$ cat config.mk
export PLATFORM = asap7
export DESIGN_NAME = mmv_to_mmb_bridge_flat
export DESIGN_NICKNAME = d
export VERILOG_FILES = /design/src/rtl/mmv_to_mmb_bridge_if.sv /design/src/rtl/mmv_to_mmb_bridge.sv /design/src/flat_wrapper.sv
export SDC_FILE = /design/constraint.sdc
export NUM_CORES = 1
export LEC_CHECK = 0
export BUFFER_PORTS_ARGS = -buffer_cell BUFx2_ASAP7_75t_R
export CORE_ASPECT_RATIO = 0.7
export CORE_UTILIZATION = 29
export CORNER = BC
export DETAILED_ROUTE_END_ITERATION = 7
export HOLD_SLACK_MARGIN = 15.0
export MAX_ROUTING_LAYER = M5
export PLACE_DENSITY = 0.57
export REMOVE_ABC_BUFFERS = 1
export SYNTH_ARGS = -nofsm -noshare
export SYNTH_HDL_FRONTEND = slang
export SYNTH_SLANG_ARGS = --single-unit
$ cat constraint.sdc
# times in ps, capacitances in fF
create_clock -name clk -period 270 [get_ports clk]
set_input_delay 54 -clock clk [delete_from_list [all_inputs] [get_ports clk]]
set_output_delay 54 -clock clk [all_outputs]
set_load 10 [all_outputs]
$ cat src/rtl/mmv_to_mmb_bridge_if.sv
// Word/burst memory-mapped bus shared by both sides of the bridge.
// On the slave-side bus bcnt is unused (single-word transfers only).
interface mmv_to_mmb_bridge_if #(
    parameter int AWIDTH = 4,
    parameter int DWIDTH = 8,
    parameter int BWIDTH = 4
);
    logic [AWIDTH-1:0] addr;
    logic [BWIDTH-1:0] bcnt;
    logic              wreq;
    logic [DWIDTH-1:0] wdat;
    logic              rreq;
    logic [DWIDTH-1:0] rdat;
    logic              rval;
    logic              busy;

    modport master (
        output addr, bcnt, wreq, wdat, rreq,
        input  rdat, rval, busy
    );

    modport slave (
        input  addr, wreq, wdat, rreq,
        output rdat, rval, busy
    );
endinterface

$ cat src/rtl/mmv_to_mmb_bridge.sv
// Single-word slave to burst master bridge: contiguous writes are gathered in a
// show-ahead FIFO and flushed as one burst; reads become 1-word bursts.
module mmv_to_mmb_bridge #(
    parameter int    AWIDTH  = 4,
    parameter int    DWIDTH  = 8,
    parameter int    BWIDTH  = 4,
    parameter string RAMTYPE = "AUTO"
) (
    input  logic                  clk,
    input  logic                  reset,
    mmv_to_mmb_bridge_if.slave    s_bus,
    mmv_to_mmb_bridge_if.master   m_bus
);

    localparam logic [1:0] IDLE    = 2'd0;
    localparam logic [1:0] COLLECT = 2'd1;
    localparam logic [1:0] WBURST  = 2'd2;
    localparam logic [1:0] RREQ    = 2'd3;

    localparam int              DEPTH = 2 ** BWIDTH;
    localparam logic [BWIDTH-1:0] MAXB = '1;
    // Wide enough that start+cnt never wraps, so a burst cannot cross the top address.
    localparam int              SW    = ((AWIDTH > BWIDTH) ? AWIDTH : BWIDTH) + 1;

    logic [1:0]        state_q, state_d;
    logic [AWIDTH-1:0] start_q, start_d;
    logic [AWIDTH-1:0] raddr_q, raddr_d;
    logic [BWIDTH-1:0] cnt_q, cnt_d;
    logic [BWIDTH-1:0] beat_q, beat_d;
    logic [BWIDTH-1:0] wr_ptr_q, rd_ptr_q;
    logic [DWIDTH-1:0] head;
    logic [SW-1:0]     next_addr;
    logic              append;
    logic              push, pop;
    logic              busy, wreq, rreq;

    assign next_addr = SW'(start_q) + SW'(cnt_q);
    assign append    = s_bus.wreq && (SW'(s_bus.addr) == next_addr) && (cnt_q != MAXB);

    always_comb begin
        state_d = state_q;
        start_d = start_q;
        raddr_d = raddr_q;
        cnt_d   = cnt_q;
        beat_d  = beat_q;
        push    = 1'b0;
        pop     = 1'b0;
        busy    = 1'b1;
        wreq    = 1'b0;
        rreq    = 1'b0;
        case (state_q)
            IDLE: begin
                busy = 1'b0;
                if (s_bus.wreq) begin
                    push    = 1'b1;
                    start_d = s_bus.addr;
                    cnt_d   = BWIDTH'(1);
                    state_d = COLLECT;
                end else if (s_bus.rreq) begin
                    raddr_d = s_bus.addr;
                    state_d = RREQ;
                end
            end
            COLLECT: begin
                if (append) begin
                    busy  = 1'b0;
                    push  = 1'b1;
                    cnt_d = cnt_q + 1'b1;
                end else begin
                    beat_d  = '0;
                    state_d = WBURST;
                end
            end
            WBURST: begin
                wreq = 1'b1;
                if (!m_bus.busy) begin
                    pop    = 1'b1;
                    beat_d = beat_q + 1'b1;
                    if (beat_q == cnt_q - 1'b1) begin
                        state_d = IDLE;
                    end
                end
            end
            RREQ: begin
                rreq = 1'b1;
                if (!m_bus.busy) begin
                    state_d = IDLE;
                end
            end
            default: state_d = IDLE;
        endcase
    end

    always_ff @(posedge clk) begin
        if (reset) begin
            state_q  <= IDLE;
            cnt_q    <= '0;
            beat_q   <= '0;
            wr_ptr_q <= '0;
            rd_ptr_q <= '0;
        end else begin
            state_q <= state_d;
            cnt_q   <= cnt_d;
            beat_q  <= beat_d;
            if (push) wr_ptr_q <= wr_ptr_q + 1'b1;
            if (pop)  rd_ptr_q <= rd_ptr_q + 1'b1;
        end
    end

    always_ff @(posedge clk) begin
        start_q <= start_d;
        raddr_q <= raddr_d;
    end

    // "LOGIC" keeps the buffer in flops; any other value is passed to the RAM inferencer.
    if (RAMTYPE == "LOGIC") begin : g_flops
        (* ramstyle = "logic" *) logic [DWIDTH-1:0] mem [DEPTH];
        always_ff @(posedge clk) begin
            if (push) mem[wr_ptr_q] <= s_bus.wdat;
        end
        assign head = mem[rd_ptr_q];
    end else begin : g_ram
        (* ramstyle = RAMTYPE *) logic [DWIDTH-1:0] mem [DEPTH];
        always_ff @(posedge clk) begin
            if (push) mem[wr_ptr_q] <= s_bus.wdat;
        end
        assign head = mem[rd_ptr_q];
    end

    // Master outputs are zero outside the states that own them.
    assign m_bus.addr = (state_q == WBURST) ? start_q :
                        (state_q == RREQ)   ? raddr_q : '0;
    assign m_bus.bcnt = (state_q == WBURST) ? cnt_q :
                        (state_q == RREQ)   ? BWIDTH'(1) : '0;
    assign m_bus.wdat = (state_q == WBURST) ? head : '0;
    assign m_bus.wreq = wreq;
    assign m_bus.rreq = rreq;

    assign s_bus.busy = busy;
    assign s_bus.rdat = m_bus.rdat;
    assign s_bus.rval = m_bus.rval;

endmodule

$ cat src/flat_wrapper.sv
// flat-port wrapper written by rule: the top's interface ports become plain ports
module mmv_to_mmb_bridge_flat 
#(
    parameter int    AWIDTH  = 4,
    parameter int    DWIDTH  = 8,
    parameter int    BWIDTH  = 4,
    parameter string RAMTYPE = "    "
)
  (clk, reset, s_bus_addr, s_bus_wreq, s_bus_wdat, s_bus_rreq, s_bus_rdat, s_bus_rval, s_bus_busy, m_bus_addr, m_bus_bcnt, m_bus_wreq, m_bus_wdat, m_bus_rreq, m_bus_rdat, m_bus_rval, m_bus_busy);
  mmv_to_mmb_bridge_if #(.AWIDTH(AWIDTH), .DWIDTH(DWIDTH), .BWIDTH(BWIDTH)) s_bus_i ();
  mmv_to_mmb_bridge_if #(.AWIDTH(AWIDTH), .DWIDTH(DWIDTH), .BWIDTH(BWIDTH)) m_bus_i ();
  input  logic clk;
  input  logic reset;
  input wire logic [$bits(s_bus_i.addr)-1:0] s_bus_addr;
  input wire logic [$bits(s_bus_i.wreq)-1:0] s_bus_wreq;
  input wire logic [$bits(s_bus_i.wdat)-1:0] s_bus_wdat;
  input wire logic [$bits(s_bus_i.rreq)-1:0] s_bus_rreq;
  output wire logic [$bits(s_bus_i.rdat)-1:0] s_bus_rdat;
  output wire logic [$bits(s_bus_i.rval)-1:0] s_bus_rval;
  output wire logic [$bits(s_bus_i.busy)-1:0] s_bus_busy;
  output wire logic [$bits(m_bus_i.addr)-1:0] m_bus_addr;
  output wire logic [$bits(m_bus_i.bcnt)-1:0] m_bus_bcnt;
  output wire logic [$bits(m_bus_i.wreq)-1:0] m_bus_wreq;
  output wire logic [$bits(m_bus_i.wdat)-1:0] m_bus_wdat;
  output wire logic [$bits(m_bus_i.rreq)-1:0] m_bus_rreq;
  input wire logic [$bits(m_bus_i.rdat)-1:0] m_bus_rdat;
  input wire logic [$bits(m_bus_i.rval)-1:0] m_bus_rval;
  input wire logic [$bits(m_bus_i.busy)-1:0] m_bus_busy;
  assign s_bus_i.addr = s_bus_addr;
  assign s_bus_i.wreq = s_bus_wreq;
  assign s_bus_i.wdat = s_bus_wdat;
  assign s_bus_i.rreq = s_bus_rreq;
  assign s_bus_rdat = s_bus_i.rdat;
  assign s_bus_rval = s_bus_i.rval;
  assign s_bus_busy = s_bus_i.busy;
  assign m_bus_addr = m_bus_i.addr;
  assign m_bus_bcnt = m_bus_i.bcnt;
  assign m_bus_wreq = m_bus_i.wreq;
  assign m_bus_wdat = m_bus_i.wdat;
  assign m_bus_rreq = m_bus_i.rreq;
  assign m_bus_i.rdat = m_bus_rdat;
  assign m_bus_i.rval = m_bus_rval;
  assign m_bus_i.busy = m_bus_busy;
  mmv_to_mmb_bridge #(.AWIDTH(AWIDTH), .DWIDTH(DWIDTH), .BWIDTH(BWIDTH), .RAMTYPE(RAMTYPE)) u_core (.clk(clk), .reset(reset), .s_bus(s_bus_i), .m_bus(m_bus_i));
endmodule
==> flow_summary.yaml, run 1 <==
synthesis:
  async_reset_ff_frac: 0
  synthFlopType: "DFFHQNx1"
  ys_warn_count: 1
  synth_area_leaders: "DFFHQNx1, NAND2x1, AO21x1"
  synth_comb_area_leader: "compound AO/OA/AOI/OAI gates"
  syn_inst: 955
  synthSimpleGateAreaFrac: 0.221
  synth_xor_area_frac: 0.0177
  syn_area_per_cell_um2: 0.124
  synth_fa_ha_area_frac: 0.00172
  synth_top_area_frac: 0.388
  synth_area_um2: 119
  synth-compound-area-share: 0.266
  synth_cell_type_count: 37
  ys_seq_elements: 158
  synth_top_cell_by_area: "DFFHQNx1"
  seq_area_frac_synth: 0.388
floorplan:
  core.rowCount: 62
  start_util: 0.294
  die_w_um: 26.2
  dieArea_um2: 496
  fp.dieH_um: 18.9
  io_pins: 54
  core-area_um2: 404
placed_design:
  place_area_um2: 125
  dp_hpwl_mm: 2.04
  gp_congestion: 0.625
  dp.cells: 1093
  port_buffers: 35
global_routing:
  grt_pass1_vias: 7552
  grt_max_degree: 36
  grt_usage: 0.0928
  grt-ovfl-total: 0
  grt_pass1_wl_mm: 4.35
timing:
  tightest_slew_ps: 80.1
  grt_setup_unrepaired: "true"
  period_needed_ps: 329
  setup_viol: 72
  timing.fmax_mhz: 3040
  max-slew-margin-rel: 0.750
  hold_violations: 0
  setup_slack_ps: -59.0
  period_share: 1.22
  timing.hold.ws_ps: 18.5
  fin_skew_ps: 7.34
  tns_ps: -635
  final-max-slew-violation-count: 0
clock_tree:
  clockRootBuffer: "BUFx8"
  cts.sinks: 158
  cts_max_path_buffers: 2
  clk_pin_slew_ps: 10
  cts_tree: "done"
  htreeDepth: 4
  cts_buffers: 17
  clk_latency_ps: 63
finish:
  n_fill_cell: 1835
  stdcell_count: 1158
  fin_nets: 1048
  drive_gt1_frac: 0.328
  layout_commonest_cell: "DFFHQNx1"
  syn_to_final_growth_pct: 17.6
  final_area_um2: 140
  mostFrequentLayoutCells: "DFFHQNx1, INVx1, AO21x1, NAND2x1, AND3x1"
  antenna_cells: 0
setup_path:
  crit_chain: "INVx3, BUFx6f, BUFx3, NAND2x1, OA211x2, OR3x1, AND3x1, OA21x2, BUFx4f"
  cp_max_fo: 9
  slowest_stage: "DFFHQNx1"
  cp.required_ps: 216
  cp_top_family: "buffers and inverters"
  worstSetupEndpointType: "primary output"
  setup.worst_path.start_class: "register"
  slowest_delay_ps: 46
  cp.arrival_ps: 275
  path_buf_inv: 4
  path_class: "reg2out"
detailed_routing:
  drtIter0Drc: 178
  highest-signal-layer: "M5"
  routedWlPerCell_um: 2.60
  ant_nets: 0
  wl_m2_mm: 1.36
  wl_m3_mm: 1.27
  wirelength_mm: 3.02
  routed-via-count: 8976
  wl_m4_um: 323
  drtPass1Iterations: 4
  drc: 0
  via_per_inst: 7.75
job:
  drv_cap: 0
pwr:
  swShare: 0.272
  p_comb_frac: 0.223
  peakVddDrop_mv: 8.69
  p_clk_frac: 0.405
  switchingPower_w: 0.000839
  power_density_nw_per_um2: 22000
  leakagePower_nw: 104
  p_int_w: 0.00224
  p_seq_frac: 0.372
run_status:
  status: "finished with violations"
  violations: "negative setup slack"
worst_hold_path:
  hold_class: "in2reg"
==> per-layer routing <==
| metal | up-vias | global-route usage |
|---|---|---|
| M4 | 65 | 0.0235 |
| M2 | 4985 | 0.197 |
| M6 | 0 | - |
| M7 | - | - |
| M1 | 3414 | - |
| M3 | 512 | 0.117 |
| M5 | 0 | 0.0152 |
==> cells by family after synthesis <==
kind of cell,count (synthesis)
xor gates and xnor gates,13
buffers and inverters,204
DFF,158
AOI/OAI and AO/OA,285
and+or+nand+nor,294
adders and majority gates,1
==> registers in the layout, indices dropped and copies added (netlist names), named ones only <==
| signal | cells |
|---|---|
| u_core.wr_ptr_q | 4 |
| u_core.cnt_q | 4 |
| u_core.beat_q | 4 |
| u_core.raddr_q | 4 |
| u_core.start_q | 4 |
| u_core.rd_ptr_q | 4 |
| u_core.state_q | 2 |
| u_core.g_ram.mem | 128 |
==> power groups by stage <==
stage	Combinational [W]	Clock [W]	Sequential, W
floorplan	0.000460	0	0.00118
global placement	0.000620	0	0.00117
detailed placement	0.000621	0	0.00117
CTS	0.000646	0.00125	0.00114
global route	0.000714	0.00129	0.00115
finish	0.000689	0.00125	0.00115
==> tightest hold or removal path: cells and delay by family <==
family | cells | cell delay, ps
AO/OA/AOI/OAI | 1 | 7
buffers and inverters | 2 | 28
==> area by class of cell <==
class | count | area, um^2 | area share
multi-input combinational | 593 | 61.0 | 0.436
timing repair buffer | 136 | 15.8 | 0.113
clock inverter | 7 | 0.656 | 0.00469
sequential | 158 | 46.1 | 0.330
tap | 124 | 3.62 | 0.0259
clock buffer | 25 | 7.55 | 0.0540
inverter | 115 | 5.10 | 0.0365
==> Yosys cell counts, types with 2 or more instances <==
cell type,count
OR3x1,32
AOI21x1,13
BUFx6f,3
NOR2x1,18
OR4x1,4
OAI21x1,12
OA21x2,27
OA22x2,2
AND2x2,30
OR5x1,4
BUFx12f,4
XNOR2x2,5
OR2x2,2
AND4x1,5
NAND2x1,104
AO21x1,95
XOR2x2,7
BUFx3,8
AO32x1,24
OA211x2,71
AND3x1,90
OAI22x1,32
BUFx2,74
AOI211x1,3
DFFHQNx1,158
AO221x1,2
INVx1,115
AND5x1,2
==> per-stage QoR <==
step / setup WS, ps / utilization / power, W
finish: -59.0 / 0.346 / 0.00308
global route: -66.4 / 0.346 / 0.00315
CTS: -60.3 / 0.335 / 0.00304
detailed placement: -7.90 / 0.309 / 0.00179
global placement: -5.49 / 0.309 / 0.00179
floorplan: -311 / - / 0.00164
==> path summary, 6_finish.rpt <==
| kind | startpoint | endpoint | slack [ps] | cells after the start |
|---|---|---|---|---|
| worst min-delay path | reset | u_core.beat_q[1] | 19 | 3 |
| worst min register to register | u_core.g_ram.mem[3][6] | u_core.g_ram.mem[3][6] | 36 | 1 |
| worst max-delay path | register | m_bus_wdat[5] | -59 | 9 |
| worst max register to register | u_core.cnt_q[1] | u_core.g_ram.mem[15][2] | -7 | 11 |
==> what timing repair did <==
item                       in CTS  in global routing
cloned                          0                  9
resized for setup              33                 56
hold buffers                    4                  0
setup buffers                   6                 17
hold endpoints to repair        9                  0
setup endpoints to repair     126                134
pin swaps                       9                 44
(Power assumes the default switching activity.)
==> inputs of run 2 (changes only) <==
--- a/config.mk
+++ b/config.mk
@@ -6,7 +6,7 @@
 export NUM_CORES = 1
 export LEC_CHECK = 0
 export BUFFER_PORTS_ARGS = -buffer_cell BUFx2_ASAP7_75t_R
-export CORE_ASPECT_RATIO = 0.7
+export CORE_ASPECT_RATIO = 1.75
 export CORE_UTILIZATION = 29
 export CORNER = BC
 export DETAILED_ROUTE_END_ITERATION = 7
==> run 2 against run 1 <==
Against the previous run: the flow still finishes with violations (negative setup slack); clock-buffer cell count shrank 3; clock skew is 2.5 ps higher; register-to-register slack got worse by 13 ps; combinational power barely moved; sequential power is essentially flat; critical path type unchanged; critical endpoint is now m_bus_wdat[4]; highest routed layer unchanged.
==> flow_summary.yaml, run 2 (same netlist as run 1, synthesis figures left out) <==
setup_path:
  slowest_delay_ps: 43
  slowest_stage: "DFFHQNx1"
  setup.worst_path.start_class: "register"
  path_class: "reg2out"
  cp_top_family: "buffers and inverters"
  cp.arrival_ps: 266
  cp.required_ps: 216
  critPathMostFrequentCell: "BUFx6f"
  ff2ff_setup_slack_ps: -20
  path_buf_inv: 4
  worstSetupEndpointType: "primary output"
  cp_max_fo: 7
  crit_chain: "INVx2, BUFx6f, BUFx6f, NAND2x1, OA211x2, OR3x1, AND3x1, OA21x2, BUFx6f"
global_routing:
  grt_max_degree: 31
  grt_pass1_vias: 8068
  grt_util_m3: 0.176
  grt-ovfl-total: 0
  grt_use_m2: 0.135
  use_m4: 0.0156
  grt_usage: 0.0942
  grt_pass1_wl_mm: 4.45
  gr-max-usage-layer: "M3"
pwr:
  power_density_nw_per_um2: 21200
  total_power_w: 0.00299
  peakVddDrop_mv: 7.02
  leakagePower_nw: 101
timing:
  period_needed_ps: 320
  final-max-slew-violation-count: 0
  setup_viol: 142
  grt_setup_unrepaired: "true"
  tightest_slew_ps: 81.8
  hold_violations: 0
  timing.hold.ws_ps: 17.7
  setup_slack_ps: -50.3
  timing.fmax_mhz: 3120
  fin_skew_ps: 9.88
  max-slew-margin-rel: 0.744
  period_share: 1.19
finish:
  drive_gt1_frac: 0.320
  fin_nets: 1038
  largest_reg_flops: 128
  regMostFlops: "u_core.g_ram.mem"
  finish.utilization: 0.350
  layout_commonest_cell: "DFFHQNx1"
  antenna_cells: 0
  final_area_um2: 141
  mostFrequentLayoutCells: "DFFHQNx1, INVx1, NAND2x1, AO21x1, AND3x1"
  n_fill_cell: 1880
  syn_to_final_growth_pct: 18.7
job:
  drv_cap: 0
clock_tree:
  clk_pin_slew_ps: 11
  cts_max_path_buffers: 2
  clockRootBuffer: "BUFx8"
  cts_tree: "done"
  cts.sinks: 158
  clk_latency_ps: 64
  htreeDepth: 4
  cts_buffers: 17
detailed_routing:
  drc: 0
  ant_nets: 0
  via_per_inst: 7.08
  wirelength_mm: 3.02
  routed-via-count: 8640
  routedWlPerCell_um: 2.48
  drtIter0Drc: 194
  drtPass1Iterations: 3
placed_design:
  port_buffers: 35
  gp_congestion: 0.598
  place_area_um2: 126
  dp_hpwl_mm: 2.15
floorplan:
  die_w_um: 17.3
  io_pins: 54
  fp.dieH_um: 28.8
  core-area_um2: 403
  core.rowCount: 98
  dieArea_um2: 498
  start_util: 0.295
run_status:
  status: "finished with violations"
  violations: "negative setup slack"
worst_hold_path:
  hold_class: "in2reg"
-- run 2: per-stage QoR --
stage,setup TNS [ps],setup slack (ps),instances
final,-2351,-50.3,1220
after global routing,-3408,-56.8,1220
after CTS,-1450,-49.2,1207
after detailed placement,-745,-13.1,1159
after global placement,-620,-10.2,1159
after floorplan,-31089,-311,866
-- run 2: what timing repair did --
item	in CTS	in global routing
setup buffers	5	13
endpoints found under the hold margin	11	0
gates resized for setup	71	29
hold buffers	6	0
pin swaps	62	27
endpoints found under the setup margin	114	146
cloned	5	3
-- run 2: power by group --
group / internal [W] / switching, W / leakage, nW
Sequential: 0.00107 / 0.0000746 / 24.6
Combinational: 0.000355 / 0.000336 / 68.6
Clock: 0.000709 / 0.000447 / 7.32
-- run 2: per-layer routing --
layer  wire, um  part of all wire
M7            0                 0
M2         1010              0.34
M3         1750              0.58
M4          168             0.056
M6            0                 0
M5           87             0.029
-- run 2: worst paths after layout --
check | startpoint | endpoint | cells after the start
min reg2reg | u_core.g_ram.mem[3][1] | u_core.g_ram.mem[3][1] | 1
max | register | m_bus_wdat[4] | 9
max reg2reg | u_core.start_q[0] | u_core.g_ram.mem[2][7] | 12
min | reset | u_core.beat_q[0] | 3
-- run 2: cell type report --
class	count	area, um^2	share of cell area
Clock buffer	22	6.40	0.0454
Clock inverter	10	1.52	0.0107
Inverter	115	5.07	0.0360
Multi-Input combinational cell	593	61.3	0.434
Sequential cell	158	46.1	0.327
Tap cell	196	5.72	0.0405
Timing Repair Buffer	126	15.0	0.106
-- run 2: worst reg2reg max path, stage by stage, from the launching register on --
cell and delay [ps]:
DFFHQNx1 41, NOR2x1 16, FAx1 34, XOR2x2 28, AND3x1 19, BUFx3 14
AND4x1 22, AO21x2 25, BUFx6f 18, BUFx6f 18, BUFx12f 13, AND3x1 20
AO21x1 12
